==> config.mk <==
export PLATFORM = asap7
export DESIGN_NAME = crc_serial_engine
export DESIGN_NICKNAME = d
export VERILOG_FILES = /design/src/rtl/crc_pkg.sv /design/src/rtl/crc_lfsr_step.sv /design/src/rtl/crc_serial_engine.sv
export SDC_FILE = /design/constraint.sdc
export NUM_CORES = 1
export LEC_CHECK = 0
export BUFFER_PORTS_ARGS = -buffer_cell BUFx2_ASAP7_75t_R
export CAP_MARGIN = 20
export CORE_UTILIZATION = 30
export CORNER = BC
export CTS_BUF_LIST = BUFx4_ASAP7_75t_R BUFx8_ASAP7_75t_R
export DETAILED_ROUTE_END_ITERATION = 16
export GPL_ROUTABILITY_DRIVEN = 0
export PLACE_DENSITY_LB_ADDON = 0.05
export SYNTH_ARGS = -nofsm -noshare
export SYNTH_HDL_FRONTEND = slang
export SYNTH_SLANG_ARGS = --single-unit
==> constraint.sdc <==
# times in ps, capacitances in fF
create_clock -name CLK -period 200 [get_ports CLK]
set_input_delay 10 -clock CLK [delete_from_list [all_inputs] [get_ports CLK]]
set_output_delay 10 -clock CLK [all_outputs]
set_load 1 [all_outputs]
==> src/rtl/crc_pkg.sv <==
// Shared definitions for the bit-serial CRC engine.
// Contents:
//   crc_state_e  - engine state encoding
//   CRC8_MAXIM, CRC16_ARC, CRC32 - preset polynomials, reflected (LSB-first) form
package crc_pkg;

  typedef enum logic [1:0] {
    IDLE,
    RECEIVE,
    TRANSMIT,
    REPORT
  } crc_state_e;

  localparam logic [7:0]  CRC8_MAXIM = 8'h8C;
  localparam logic [15:0] CRC16_ARC  = 16'hA001;
  localparam logic [31:0] CRC32      = 32'hEDB88320;

endpackage

==> src/rtl/crc_lfsr_step.sv <==
// One Galois right-shift step of a reflected CRC register.
// Ports:
//   i_crc  - current register value
//   i_data - incoming serial bit
//   o_crc  - register value after shifting in i_data
module crc_lfsr_step
  import crc_pkg::*;
#(
  parameter int unsigned      CRC_W = 8,
  parameter logic [CRC_W-1:0] POLY  = CRC_W'(CRC8_MAXIM)
) (
  input  logic [CRC_W-1:0] i_crc,
  input  logic             i_data,
  output logic [CRC_W-1:0] o_crc
);

  logic w_fb;

  always_comb begin
    w_fb  = i_data ^ i_crc[0];
    o_crc = (i_crc >> 1) ^ (w_fb ? POLY : '0);
  end

endmodule

==> src/rtl/crc_serial_engine.sv <==
// Parametrised bit-serial CRC engine. Generate mode appends CRC_W CRC bits after the
// frame; check mode folds the received trailing CRC in and reports a one-cycle verdict.
// Ports:
//   CLK    - clock, rising edge
//   rst_n  - asynchronous active-low reset
//   DATA   - serial frame bit, LSB first
//   Active - frame-in-progress qualifier
//   Mode   - 0 = generate, 1 = check; latched at frame start
//   CRC    - serial CRC bit, LSB first (0 when Valid=0)
//   Valid  - CRC is meaningful
//   Done   - one-cycle end-of-frame pulse
//   Crc_ok - check verdict, only meaningful with Done in check mode
//   Busy   - state is not IDLE
module crc_serial_engine
  import crc_pkg::*;
#(
  parameter int unsigned      CRC_W   = 8,
  parameter logic [CRC_W-1:0] POLY    = CRC_W'(CRC8_MAXIM),
  parameter logic [CRC_W-1:0] INIT    = '0,
  parameter logic [CRC_W-1:0] XOR_OUT = '0,
  parameter logic [CRC_W-1:0] RESIDUE = '0
) (
  input  logic CLK,
  input  logic rst_n,
  input  logic DATA,
  input  logic Active,
  input  logic Mode,
  output logic CRC,
  output logic Valid,
  output logic Done,
  output logic Crc_ok,
  output logic Busy
);

  localparam int unsigned     CntW     = $clog2(CRC_W + 1);
  localparam logic [CntW-1:0] LastBit  = CntW'(CRC_W - 1);
  localparam logic [CntW-1:0] PenulBit = CntW'(CRC_W - 2);

  crc_state_e       r_state;
  logic [CRC_W-1:0] r_crc;
  logic [CRC_W-1:0] r_shift;
  logic [CntW-1:0]  r_cnt;
  logic             r_mode;
  logic             r_crc_bit;
  logic             r_valid;
  logic             r_done;
  logic             r_ok;
  logic             r_busy;

  logic [CRC_W-1:0] w_step;
  logic [CRC_W-1:0] w_tx;

  crc_lfsr_step #(
    .CRC_W (CRC_W),
    .POLY  (POLY)
  ) u_step (
    .i_crc  (r_crc),
    .i_data (DATA),
    .o_crc  (w_step)
  );

  assign w_tx = r_crc ^ XOR_OUT;

  always_ff @(posedge CLK or negedge rst_n) begin
    if (!rst_n) begin
      r_state   <= IDLE;
      r_crc     <= INIT;
      r_shift   <= '0;
      r_cnt     <= '0;
      r_mode    <= 1'b0;
      r_crc_bit <= 1'b0;
      r_valid   <= 1'b0;
      r_done    <= 1'b0;
      r_ok      <= 1'b0;
      r_busy    <= 1'b0;
    end else begin
      case (r_state)
        IDLE: begin
          r_crc   <= INIT;
          r_shift <= '0;
          r_cnt   <= '0;
          if (Active) begin
            // The bit sampled on the start edge is frame bit 0; r_crc holds INIT here.
            r_state <= RECEIVE;
            r_mode  <= Mode;
            r_crc   <= w_step;
            r_busy  <= 1'b1;
          end
        end
        RECEIVE: begin
          if (Active) begin
            r_crc <= w_step;
          end else if (!r_mode) begin
            // Bit 0 goes straight to the output; the shifter holds bits 1..CRC_W-1.
            r_state   <= TRANSMIT;
            r_crc_bit <= w_tx[0];
            r_shift   <= w_tx >> 1;
            r_cnt     <= '0;
            r_valid   <= 1'b1;
            r_done    <= 1'b0;
          end else begin
            r_state <= REPORT;
            r_done  <= 1'b1;
            r_ok    <= (r_crc == RESIDUE);
          end
        end
        TRANSMIT: begin
          if (r_cnt == LastBit) begin
            r_state   <= IDLE;
            r_crc     <= INIT;
            r_shift   <= '0;
            r_cnt     <= '0;
            r_crc_bit <= 1'b0;
            r_valid   <= 1'b0;
            r_done    <= 1'b0;
            r_busy    <= 1'b0;
          end else begin
            r_cnt     <= r_cnt + CntW'(1);
            r_crc_bit <= r_shift[0];
            r_shift   <= r_shift >> 1;
            r_done    <= (r_cnt == PenulBit);
          end
        end
        REPORT: begin
          r_state <= IDLE;
          r_crc   <= INIT;
          r_done  <= 1'b0;
          r_ok    <= 1'b0;
          r_busy  <= 1'b0;
        end
        default: begin
          r_state <= IDLE;
          r_crc   <= INIT;
        end
      endcase
    end
  end

  assign CRC    = r_crc_bit;
  assign Valid  = r_valid;
  assign Done   = r_done;
  assign Crc_ok = r_ok;
  assign Busy   = r_busy;

endmodule

== Word level (Yosys, flattened, before mapping) ==
Index checks and enable logic that the tools add are counted.
Operators by class
  add/subtract/negate cells: 1
  equality and inequality tests: 11
  multiplexer cells: 35
  bitwise operators: 2
  reduce and logical (&&, ||, !) cells: 16
Operator list (number)
  two-way mux 8 bit: 6
  one-hot mux 8 bit (4 select lines): 1
  one-hot mux 8 bit (3 select lines): 1
  AND reduction 3 bit: 5
  two-way mux 1 bit: 13
  two-way mux 4 bit: 3
  != test 2 bit (second input constant): 6
  one-hot mux 4 bit (3 select lines): 1
  nonzero test 3 bit: 3
  == test 4 x 3 -> 1 bit (second input constant): 2
  zero test 8 bit: 1
  one-hot mux 2 bit (4 select lines): 1
  bitwise XOR 7 x 8 -> 8 bit: 1
  two-way mux 7 bit: 1
  two-way mux 2 bit: 3
  one-hot mux 1 bit (2 select lines): 3
  one-hot mux 1 bit (3 select lines): 2
  AND reduction 2 bit: 3
  adder 4 x 1 -> 4 bit (second input constant): 1
  == test 2 bit (second input constant): 2
  AND reduction 4 bit: 1
  nonzero test 2 bit: 2
  == test 2 x 1 -> 1 bit (second input constant): 1
  zero test 2 bit: 1
  bitwise XOR 1 bit: 1
Storage, ports and cells
  bits in registers: 28
  input bits: 5
  output and inout bits: 5
  word-level logic and storage cells: 75

== Depth between registers and ports, before layout ==
Gate-level depths: netlist of the first run.
  depth in word-level cells: 5
  gate-level depth with buffers: 6
  gate-level depth less buffers: 4

== Modules after synthesis ==
Synthesis of the first run repeated with hierarchy kept, for this count alone.
Second synthesis, totals
  cells, all modules: 135
  area, all modules: 20.660 um^2
Modules (own cells, without submodules)
  crc_serial_engine: instances 1, cells an instance 125, area an instance 19.654 um^2, seq. area each 10.235 um^2
  crc_lfsr_step: instances 1, cells an instance 10, area an instance 1.006 um^2, seq. area each 0.000 um^2

== Worst setup path before layout of the first run ==
No wires, ideal clock.
  kind: register to register
  start: register r_cnt[1]
  end: register r_crc[6]
  setup time: 15.8 ps
  arrival time: 142.7 ps
  required time: 184.2 ps
  slack: 41.6 ps
  stages on the path, launching flop included: 7
  buffers on the path: 2
  clock period less this slack: 158.4 ps
  path through: DFFASRHQNx1 > NOR2x2 > AND3x1 > BUFx6f > OA22x2 > BUFx12f > OAI22x1
Between the ends
  word-level cells in the longest chain between the ends: 3
Ends and longest elaborated chain
  from (decl): RTL line crc_serial_engine.sv:42  | logic [CntW-1:0] r_cnt;
  from (signal assigned): RTL line crc_serial_engine.sv:118  | r_cnt <= r_cnt + CntW'(1);
  == test 4 x 3 -> 1 bit: RTL line crc_serial_engine.sv:108  | if (r_cnt == LastBit) begin
  != test 2 bit (no line)
  AND reduction 2 bit (no line)
  to (signal assigned): RTL line crc_serial_engine.sv:86  | r_crc <= w_step;
  to (signal assigned): RTL line crc_serial_engine.sv:92  | r_crc <= w_step;
  to (decl): RTL line crc_serial_engine.sv:40  | logic [CRC_W-1:0] r_crc;
No other way between the ends.
A chain may end at the register's enable or synchronous reset.

== Final worst setup path of the first run ==
  start: register r_cnt[1]
  end: register r_crc[3]
The elaborated chain is that of the path after synthesis.

==> flow_summary.toml, run 1 <==
[setup_path]
critPathKind = "reg2reg"
reg2reg_slack_ps = 19
worstPathMaxFanout = 9
critPathLaunchType = "flop"
worstPathArrival_ps = 208
worst_ep_required_time_ps = 227
crit_path_end_kind = "flop"

[clocking]
ctsRootBufferMaster = "BUFx4"
h-tree-depth = 1
path_clk_slew_ps = 21
cts_num_sinks = 27
numCtsBuffers = 3
ctsResizeCount = 0
tritoncts = "built"
clk_path_buf_depth = 2
cts_setup_buffers = 0
postCtsHoldBufs = 4
insertion_delay_ps = 41

[sta]
setup-tns-final_ps = 0
setup_violations = 0
rsz0062_at_grt = "no"
drv_slew = 0
worst_slew_pin_slew_ps = 92.5
finalCritPeriodShare_pct = 90.3
holdWs_ps = -0.203
fmax_mhz = 5530
hold_viol = 1
fin_skew_ps = 2.57
finalWorstPathRequiredPeriod_ps = 181
slew_headroom_pct = 71.1

[detailed_routing]
firstDrtPassIters = 2
viasPerCell = 5.85
drt-total-wl_um = 360
antenna_left = 0
drc_errors = 0
dr.first_iter.drc_count = 38
wl_per_cell_um = 1.62
via_count = 1298

[floorplanning]
core_area_um2 = 66.0
die_h_um = 10.2
start_util_pct = 30.6
dieArea_um2 = 104
die_w_um = 10.2
num_rows = 30
ioPinCount = 10

[flow_run]
drv_cap = 0

[outcome]
status = "finished, violations left"
failed_checks = "hold timing"

[power]
total_power_w = 0.000880
power.switching_w = 0.000359
powerDensity_nw_per_um2 = 36600
clkPwrFrac_pct = 12.6
p_leak_nw = 9.73
seq_power_share_pct = 40.5
p_sw_share_pct = 40.8
power_frac_comb_pct = 46.8
intPower_w = 0.000521
ir_worst_vdd_uv = 4850

[global_route]
grt_pass1_vias = 1158
overflow = 0
grt_pass1_wl_um = 589
grt_max_degree = 28
grt_use_total_pct = 4.58

[layout]
drive_gt1_share_pct = 28.4
n_fill_cell = 351
syn2layout_area_growth_pct = 18.7
num_antenna_cells = 0
fin_nets = 168

[synthesis]
netlist_top_cells_area = "DFFASRHQNx1, OAI22x1, AOI22x1"
netlist_instances = 121
synth.top_cell.area_share_pct = 50.6
ys_seq_elements = 27
ys_warn_count = 1
synth_cell_type_count = 34
synth.largest_area_cell = "DFFASRHQNx1"
synth_flop_cell = "DFFASRHQNx1"
async_flop_share_pct = 100
seq_area_frac_synth_pct = 50.6
syn_area_per_cell_um2 = 0.167
syn_area_um2 = 20.2

[place]
dp_hpwl_um = 263
place.port_buffers = 9

[hold_path]
hp-class = "in2async"
-- per-layer routing --
| metal | vias to the layer above | routed length (µm) | track usage, % |
|---|---|---|---|
| M2 | 766 | 168 | 11.6 |
| M1 | 483 | - | - |
| M4 | 9 | 15 | 1.16 |
| M7 | - | 0 | 0 |
| M6 | 0 | 0 | 0 |
| M5 | 0 | 8 | 1.13 |
| M3 | 40 | 168 | 8.53 |
-- through the flow --
stage / instances / hold WS, ps / cell area, µm² / util, % / setup WS, ps
final: 222 / -0.203 / 24.0 / 36.4 / 19.3
after global routing: 222 / 0.493 / 24.0 / 36.4 / 12.4
after CTS: 222 / 0.446 / 24.0 / 36.4 / 19.4
after detailed placement: 214 / 25.2 / 23.3 / 35.3 / 22.7
after global placement: 214 / 25.1 / 23.3 / 35.3 / 25.1
after floorplan: 147 / -6.90 / 21.4 / - / 41.6
-- Yosys cell counts, types with 4 or more instances --
cell type	instances
DFFASRHQNx1	27
OA21x2	10
AND3x1	4
OR3x1	8
OAI22x1	10
AOI22x1	7
INVx1	12
AO21x1	6
NAND2x1	4
-- state kept, by name, indices dropped and copies added, names as in the netlist --
register,count
Busy,1
CRC,1
Crc_ok,1
Done,1
Valid,1
r_cnt,4
r_crc,8
r_mode,1
r_shift,7
r_state,2
-- power groups by stage --
stage / combinational (W) / sequential [W] / clock [W]
after floorplan: 0.000390 / 0.000347 / 0
after global placement: 0.000413 / 0.000364 / 0
after detailed placement: 0.000413 / 0.000364 / 0
after CTS: 0.000416 / 0.000358 / 0.000114
after global routing: 0.000434 / 0.000363 / 0.000119
final: 0.000412 / 0.000357 / 0.000111
-- worst paths after layout --
| kind | startpoint | end | cells after the start |
|---|---|---|---|
| max | r_cnt[1]$_DFFE_PN0P_ | r_crc[3]$_DFFE_PN0P_ | 4 |
| min | rst_n | r_cnt[0]$_DFFE_PN0P_ | 3 |
| max reg2reg | r_cnt[1]$_DFFE_PN0P_ | r_crc[3]$_DFFE_PN0P_ | 4 |
| min reg2reg | r_shift[0]$_DFFE_PN0P_ | r_shift[0]$_DFFE_PN0P_ | 1 |
| max in group asynchronous | rst_n | r_crc[1]$_DFFE_PN0P_ | 3 |
| min in group CLK | DATA | r_crc[7]$_DFFE_PN0P_ | 4 |
-- layout by cell type (no fill, tap or decap) --
cell / synthesis / layout
INVx3: 1 / 1
AOI211x1: 1 / 1
AOI22x1: 7 / 7
AO32x1: 1 / 1
OA21x2: 10 / 10
NOR2x2: 1 / 1
OA211x2: 1 / 1
AND5x1: 1 / 1
DFFASRHQNx1: 27 / 27
AO31x2: 1 / 1
OAI22x1: 10 / 10
NAND2x1: 4 / 4
AND2x4: 1 / 1
OR3x1: 8 / 8
INVx1: 12 / 12
OR5x1: 1 / 1
AND2x2: 2 / 2
BUFx2: 1 / 13
NOR2x1: 1 / 1
BUFx4: 0 / 4
OAI21x1: 1 / 1
AO21x1: 6 / 6
TIEHIx1: 1 / 27
OR4x1: 1 / 1
INVx2: 2 / 2
NAND2x2: 1 / 1
AND3x1: 4 / 4
XNOR2x2: 2 / 2
AOI21x1: 2 / 2
AND4x1: 2 / 2
XOR2x2: 2 / 2
OA22x2: 1 / 1
BUFx3: 2 / 4
-- logic make-up (layout without fill, tap and decap cells) --
logic type	count (synthesis)	count (layout)	share of synthesized area (%)
AOI/OAI and AO/OA	41	41	25.5
xor gates and xnor gates	4	4	3.17
buffers and inverters	21	36	7.49
DFF	27	27	50.6
other	1	27	0.216
and+or+nand+nor	27	27	13.0
-- critical path, stage by stage, from the launching register on --
cell	delay (ps)
DFFASRHQNx1	59
NOR2x2	14
AND3x1	32
OA22x2	44
OAI22x1	15
-- cell type report --
type / instances / area (µm²) / share of cell area, %
flip-flops and latches: 27 / 10.2 / 42.6
multi-input cells: 72 / 8.44 / 35.1
repair buffers: 17 / 1.30 / 5.40
inverters: 15 / 0.714 / 2.97
well taps: 60 / 1.75 / 7.28
clock buffers: 4 / 0.408 / 1.70
tie cells: 27 / 1.18 / 4.92
(Power assumes the default switching activity.)
==> run 2: changes to the inputs <==
- CELL_PAD_IN_SITES_DETAIL_PLACEMENT: unset -> 1
- CELL_PAD_IN_SITES_GLOBAL_PLACEMENT: unset -> 1
==> run 2 against run 1 <==
Against the previous run: the flow now finishes without violations; non-clock buffer count increased by 1; via count increased by 0.23%; global-route usage increased by 0.33 points; clock skew increased by 0.53 ps; maximum frequency increased by 0.51%; count of clock-buffer cells in the layout decreased by 1; die area unchanged; routed wire length increased by 6.9%; critical path type unchanged.
==> flow_summary.toml, run 2 (synthesis results as in run 1) <==
[outcome]
status = "completed"

[setup_path]
critPathLaunchType = "flop"
crit_path_end_kind = "flop"
worstPathArrival_ps = 208
worstPathMaxFanout = 9
critPathKind = "reg2reg"
worst_ep_required_time_ps = 228

[clocking]
clk_path_buf_depth = 2
h-tree-depth = 1
ctsRootBufferMaster = "BUFx4"
insertion_delay_ps = 43
path_clk_slew_ps = 21
tritoncts = "built"
cts_num_sinks = 27
numCtsBuffers = 3
cts_setup_buffers = 0

[sta]
fin_skew_ps = 3.10
setup_violations = 0
fmax_mhz = 5560
slew_headroom_pct = 72.1
finalCritPeriodShare_pct = 89.9
finalWorstPathRequiredPeriod_ps = 180
worst_slew_pin_slew_ps = 89.1
rsz0062_at_grt = "no"
hold_viol = 0
drv_slew = 0
setup-tns-final_ps = 0

[power]
ir_worst_vdd_uv = 4510
powerDensity_nw_per_um2 = 36300
p_leak_nw = 9.73

[detailed_routing]
viasPerCell = 5.83
dr.first_iter.drc_count = 43
via_count = 1301
antenna_left = 0
wl_per_cell_um = 1.73
drt-total-wl_um = 385
drc_errors = 0
wl_m3_um = 190
firstDrtPassIters = 2
dr_wl_m4_um = 17
wl_m2_um = 169

[floorplanning]
start_util_pct = 30.6
num_rows = 30
dieArea_um2 = 104
core_area_um2 = 66.0
die_w_um = 10.2
die_h_um = 10.2
ioPinCount = 10

[global_route]
grt_use_total_pct = 4.91
grt_max_degree = 28
overflow = 0
grt_pass1_vias = 1299
grt_pass1_wl_um = 629

[layout]
n_fill_cell = 379
layout_common_cells = "DFFASRHQNx1, TIEHIx1, BUFx2"
num_antenna_cells = 0
largest_register_ffs = 8
seq_area_um2 = 10.2
multi_input_area_um2 = 8.44
fin_nets = 169
drive_gt1_share_pct = 28.8
instances_no_fill = 223
reg.largest.list = "r_crc x8, r_shift x7, r_cnt x4"
syn2layout_area_growth_pct = 18.9
regMostFlops = "r_crc"

[place]
place_inst = 214
place.port_buffers = 9
dp_hpwl_um = 287

[flow_run]
drv_cap = 0

[hold_path]
hp-class = "in2reg"
==> run 2: final cells by class <==
type	instances	share of cell area, %
Sequential cell	27	42.5
Multi-Input combinational cell	72	35.1
Tap cell	60	7.27
Timing Repair Buffer	18	5.70
Tie cell	27	4.91
Inverter	15	2.97
Clock buffer	3	1.27
Clock inverter	1	0.242
==> run 2: per-layer routing <==
metal | track usage, % | vias to the layer above | part of all wire [%]
M2 | 11.6 | 765 | 44
M6 | 0 | 0 | 0
M3 | 9.83 | 42 | 49
M7 | 0 | - | 0
M1 | - | 485 | -
M4 | 1.28 | 9 | 4.4
M5 | 1.25 | 0 | 1.8
==> run 2: critical path: stages, from the launching register on <==
cell         delay, ps
DFFASRHQNx1         59
NOR2x2              14
AND3x1              33
OA22x2              44
OAI22x1             14
==> run 2: what timing repair did <==
item | CTS | global route
hold endpoints to repair | 29 | 0
resized for setup | 0 | 0
hold buffers | 5 | 0
==> run 2: worst paths after layout <==
check / start / end / slack, ps / cells past startpoint
worst max-delay path: r_cnt[1]$_DFFE_PN0P_ / r_crc[0]$_DFFE_PN0P_ / 20 / 4
worst min-delay path: Active / Done$_DFFE_PN0P_ / 1 / 3
worst max register to register: r_cnt[1]$_DFFE_PN0P_ / r_crc[0]$_DFFE_PN0P_ / 20 / 4
worst min register to register: r_shift[6]$_DFFE_PN0P_ / r_shift[6]$_DFFE_PN0P_ / 38 / 1
max in group asynchronous: rst_n / Done$_DFFE_PN0P_ / 178 / 3
min in group asynchronous: rst_n / r_shift[4]$_DFFE_PN0P_ / 2 / 3
==> run 2: through the flow <==
stage | util (%) | hold slack, ps | instance area (µm²) | setup slack [ps] | power [W]
after detailed placement | 35.3 | 26.0 | 23.3 | 22.2 | 0.000781
after floorplan | - | -6.90 | 21.4 | 41.6 | 0.000737
final | 36.4 | 1.45 | 24.1 | 20.2 | 0.000872
after CTS | 36.4 | 0.903 | 24.1 | 19.5 | 0.000884
after global routing | 36.4 | 1.86 | 24.1 | 13.4 | 0.000911
after global placement | 35.3 | 25.4 | 23.3 | 24.0 | 0.000776
==> run 2: power by group <==
part | switching [W] | leakage (nW) | internal, W
clock | 0.0000639 | 0.261 | 0.0000381
sequential | 0.0000798 | 2.96 | 0.000277
combinational | 0.000217 | 6.52 | 0.000196
==> run 3: changes to the inputs <==
- ABC_AREA: unset -> 1
==> run 3 against run 2 <==
Against the previous run: flip-flop and latch count did not move; count of clock-buffer cells in the layout rose by 1; clock power rose by 8%; total power rose by 13%; non-clock buffer count fell by 1; global-route usage fell by 0.052 points; combinational power rose by 31%; clock skew fell by 0.65 ps; highest routed layer unchanged; largest power group unchanged; critical path type unchanged; utilization fell by 0.069 points; hold slack improved by 0.63 ps.
==> flow_summary.toml, run 3 <==
[synthesis]
ys_seq_elements = 27
synth_most_common_cell = "NOR2x1"
synth_flop_cell = "DFFASRHQNx1"
netlist_instances = 171
syn_area_per_cell_um2 = 0.135
seq_area_frac_synth_pct = 44.4
async_flop_share_pct = 100
ys_warn_count = 1
synth_cell_type_count = 20
synth.top_cell.area_share_pct = 44.4
netlist_top_cells_area = "DFFASRHQNx1, NOR2x1, NAND2x1"
yosys-top-cells-count = "NOR2x1, INVx1, DFFASRHQNx1, NAND2x1, OAI21x1"
syn_area_um2 = 23.0
synth.largest_area_cell = "DFFASRHQNx1"

[global_route]
grt_max_degree = 28
overflow = 0
grt_pass1_vias = 1461
grt_use_total_pct = 4.86
grt_pass1_wl_um = 705

[layout]
reg.largest.list = "r_crc x8, r_shift x7, r_cnt x4"
largest_register_ffs = 8
syn2layout_area_growth_pct = 18.5
postLayoutCellArea_um2 = 27.3
fin_util_pct = 36.4
multi_input_area_um2 = 10.8
layout_common_cells = "NOR2x1, INVx1, DFFASRHQNx1, TIEHIx1, NAND2x1"
fin_nets = 221
num_antenna_cells = 0
regMostFlops = "r_crc"
seq_area_um2 = 10.2
layout_commonest_cell = "NOR2x1"
drive_gt1_share_pct = 15.3
n_fill_cell = 456

[sta]
slew_headroom_pct = 72.5
fmax_mhz = 5390
setup-tns-final_ps = 0
worst_slew_pin_slew_ps = 87.9
fin_skew_ps = 2.46
hold_viol = 0
holdWs_ps = 2.08
finalWorstPathRequiredPeriod_ps = 186
drv_slew = 0
rsz0062_at_grt = "no"
finalCritPeriodShare_pct = 92.8
setup_violations = 0

[flow_run]
drv_cap = 0

[detailed_routing]
wl_per_cell_um = 1.48
wl_m3_um = 208
drc_errors = 0
drt-total-wl_um = 413
dr_wl_m4_um = 10
via_count = 1448
wl_m2_um = 189
viasPerCell = 5.19
firstDrtPassIters = 2
dr.first_iter.drc_count = 20
antenna_left = 0

[hold_path]
hp-class = "in2async"

[setup_path]
crit_path_end_kind = "flop"
worst_ep_required_time_ps = 228
worstPathArrival_ps = 214
critPathKind = "reg2reg"
critPathLaunchType = "flop"
worstPathMaxFanout = 9

[place]
dp_hpwl_um = 333
placed_cell_area_um2 = 26.6
place.port_buffers = 9

[floorplanning]
num_rows = 32
die_h_um = 10.8
core_area_um2 = 75.1
ioPinCount = 10
die_w_um = 10.8
start_util_pct = 30.7
dieArea_um2 = 116

[clocking]
numCtsBuffers = 3
insertion_delay_ps = 41
cts_setup_buffers = 0
clk_path_buf_depth = 2
h-tree-depth = 1
ctsRootBufferMaster = "BUFx4"
cts_num_sinks = 27
tritoncts = "built"
ctsResizeCount = 0
path_clk_slew_ps = 22
postCtsHoldBufs = 4

[power]
ir_worst_vdd_uv = 6090
total_power_w = 0.000987
powerDensity_nw_per_um2 = 36100
p_leak_nw = 11.5

[outcome]
status = "completed"
[run 3: layer usage]
| metal | GRT usage (%) | part of all wire [%] |
|---|---|---|
| M3 | 10.1 | 50 |
| M7 | 0 | 0 |
| M6 | 0 | 0 |
| M2 | 11.5 | 46 |
| M4 | 1.08 | 2.4 |
| M5 | 0.895 | 0.97 |
[run 3: kinds of logic (layout without fill, tap and decap cells)]
logic type      count (synthesis)  count (layout)  synth area share, %
compound gates                 40              40                 19.4
xor+xnor                        2               2                 1.39
buf+inv                        34              52                 8.42
flops                          27              27                 44.4
other cells                     1              27                0.190
simple gates                   67              67                 26.2
[run 3: final timing paths]
kind / slack (ps) / endpoint / cells after the start / start
worst max-delay path: 14 / r_crc[2]$_DFFE_PN0P_ / 5 / r_state[1]$_DFFE_PN0P_
worst min-delay path: 2 / r_shift[4]$_DFFE_PN0P_ / 3 / rst_n
worst max register to register: 14 / r_crc[2]$_DFFE_PN0P_ / 5 / r_state[1]$_DFFE_PN0P_
worst min register to register: 39 / r_shift[6]$_DFFE_PN0P_ / 1 / r_shift[6]$_DFFE_PN0P_
max in group asynchronous: 179 / r_crc[6]$_DFFE_PN0P_ / 3 / rst_n
min in group CLK: 2 / Crc_ok$_DFFE_PN0P_ / 4 / Active
[run 3: area by class of cell]
cell class / count / share of cell area, %
flip-flops and latches: 27 / 37.5
repair buffers: 17 / 4.75
tie cells: 27 / 4.32
multi-input cells: 109 / 39.6
inverters: 31 / 5.50
well taps: 64 / 6.83
clock buffers: 4 / 1.49
[run 3: critical path, stage by stage, from the launching register on]
cell	delay [ps]
DFFASRHQNx1	61
BUFx3	25
NAND2x2	16
AOI21x1	39
OAI21x1	17
NAND2x1	11
[run 3: power by group]
group | switching, W | total (W) | internal (W)
logic | 0.000347 | 0.000540 | 0.000193
clock network | 0.0000619 | 0.000110 | 0.0000482
registers | 0.0000648 | 0.000337 | 0.000272
[run 3: stage by stage]
stage	instances	worst slack, ps
CTS	279	13.3
global route	279	7.70
detailed placement	271	16.8
finish	279	14.3
global placement	271	18.0
floorplan	197	44.7
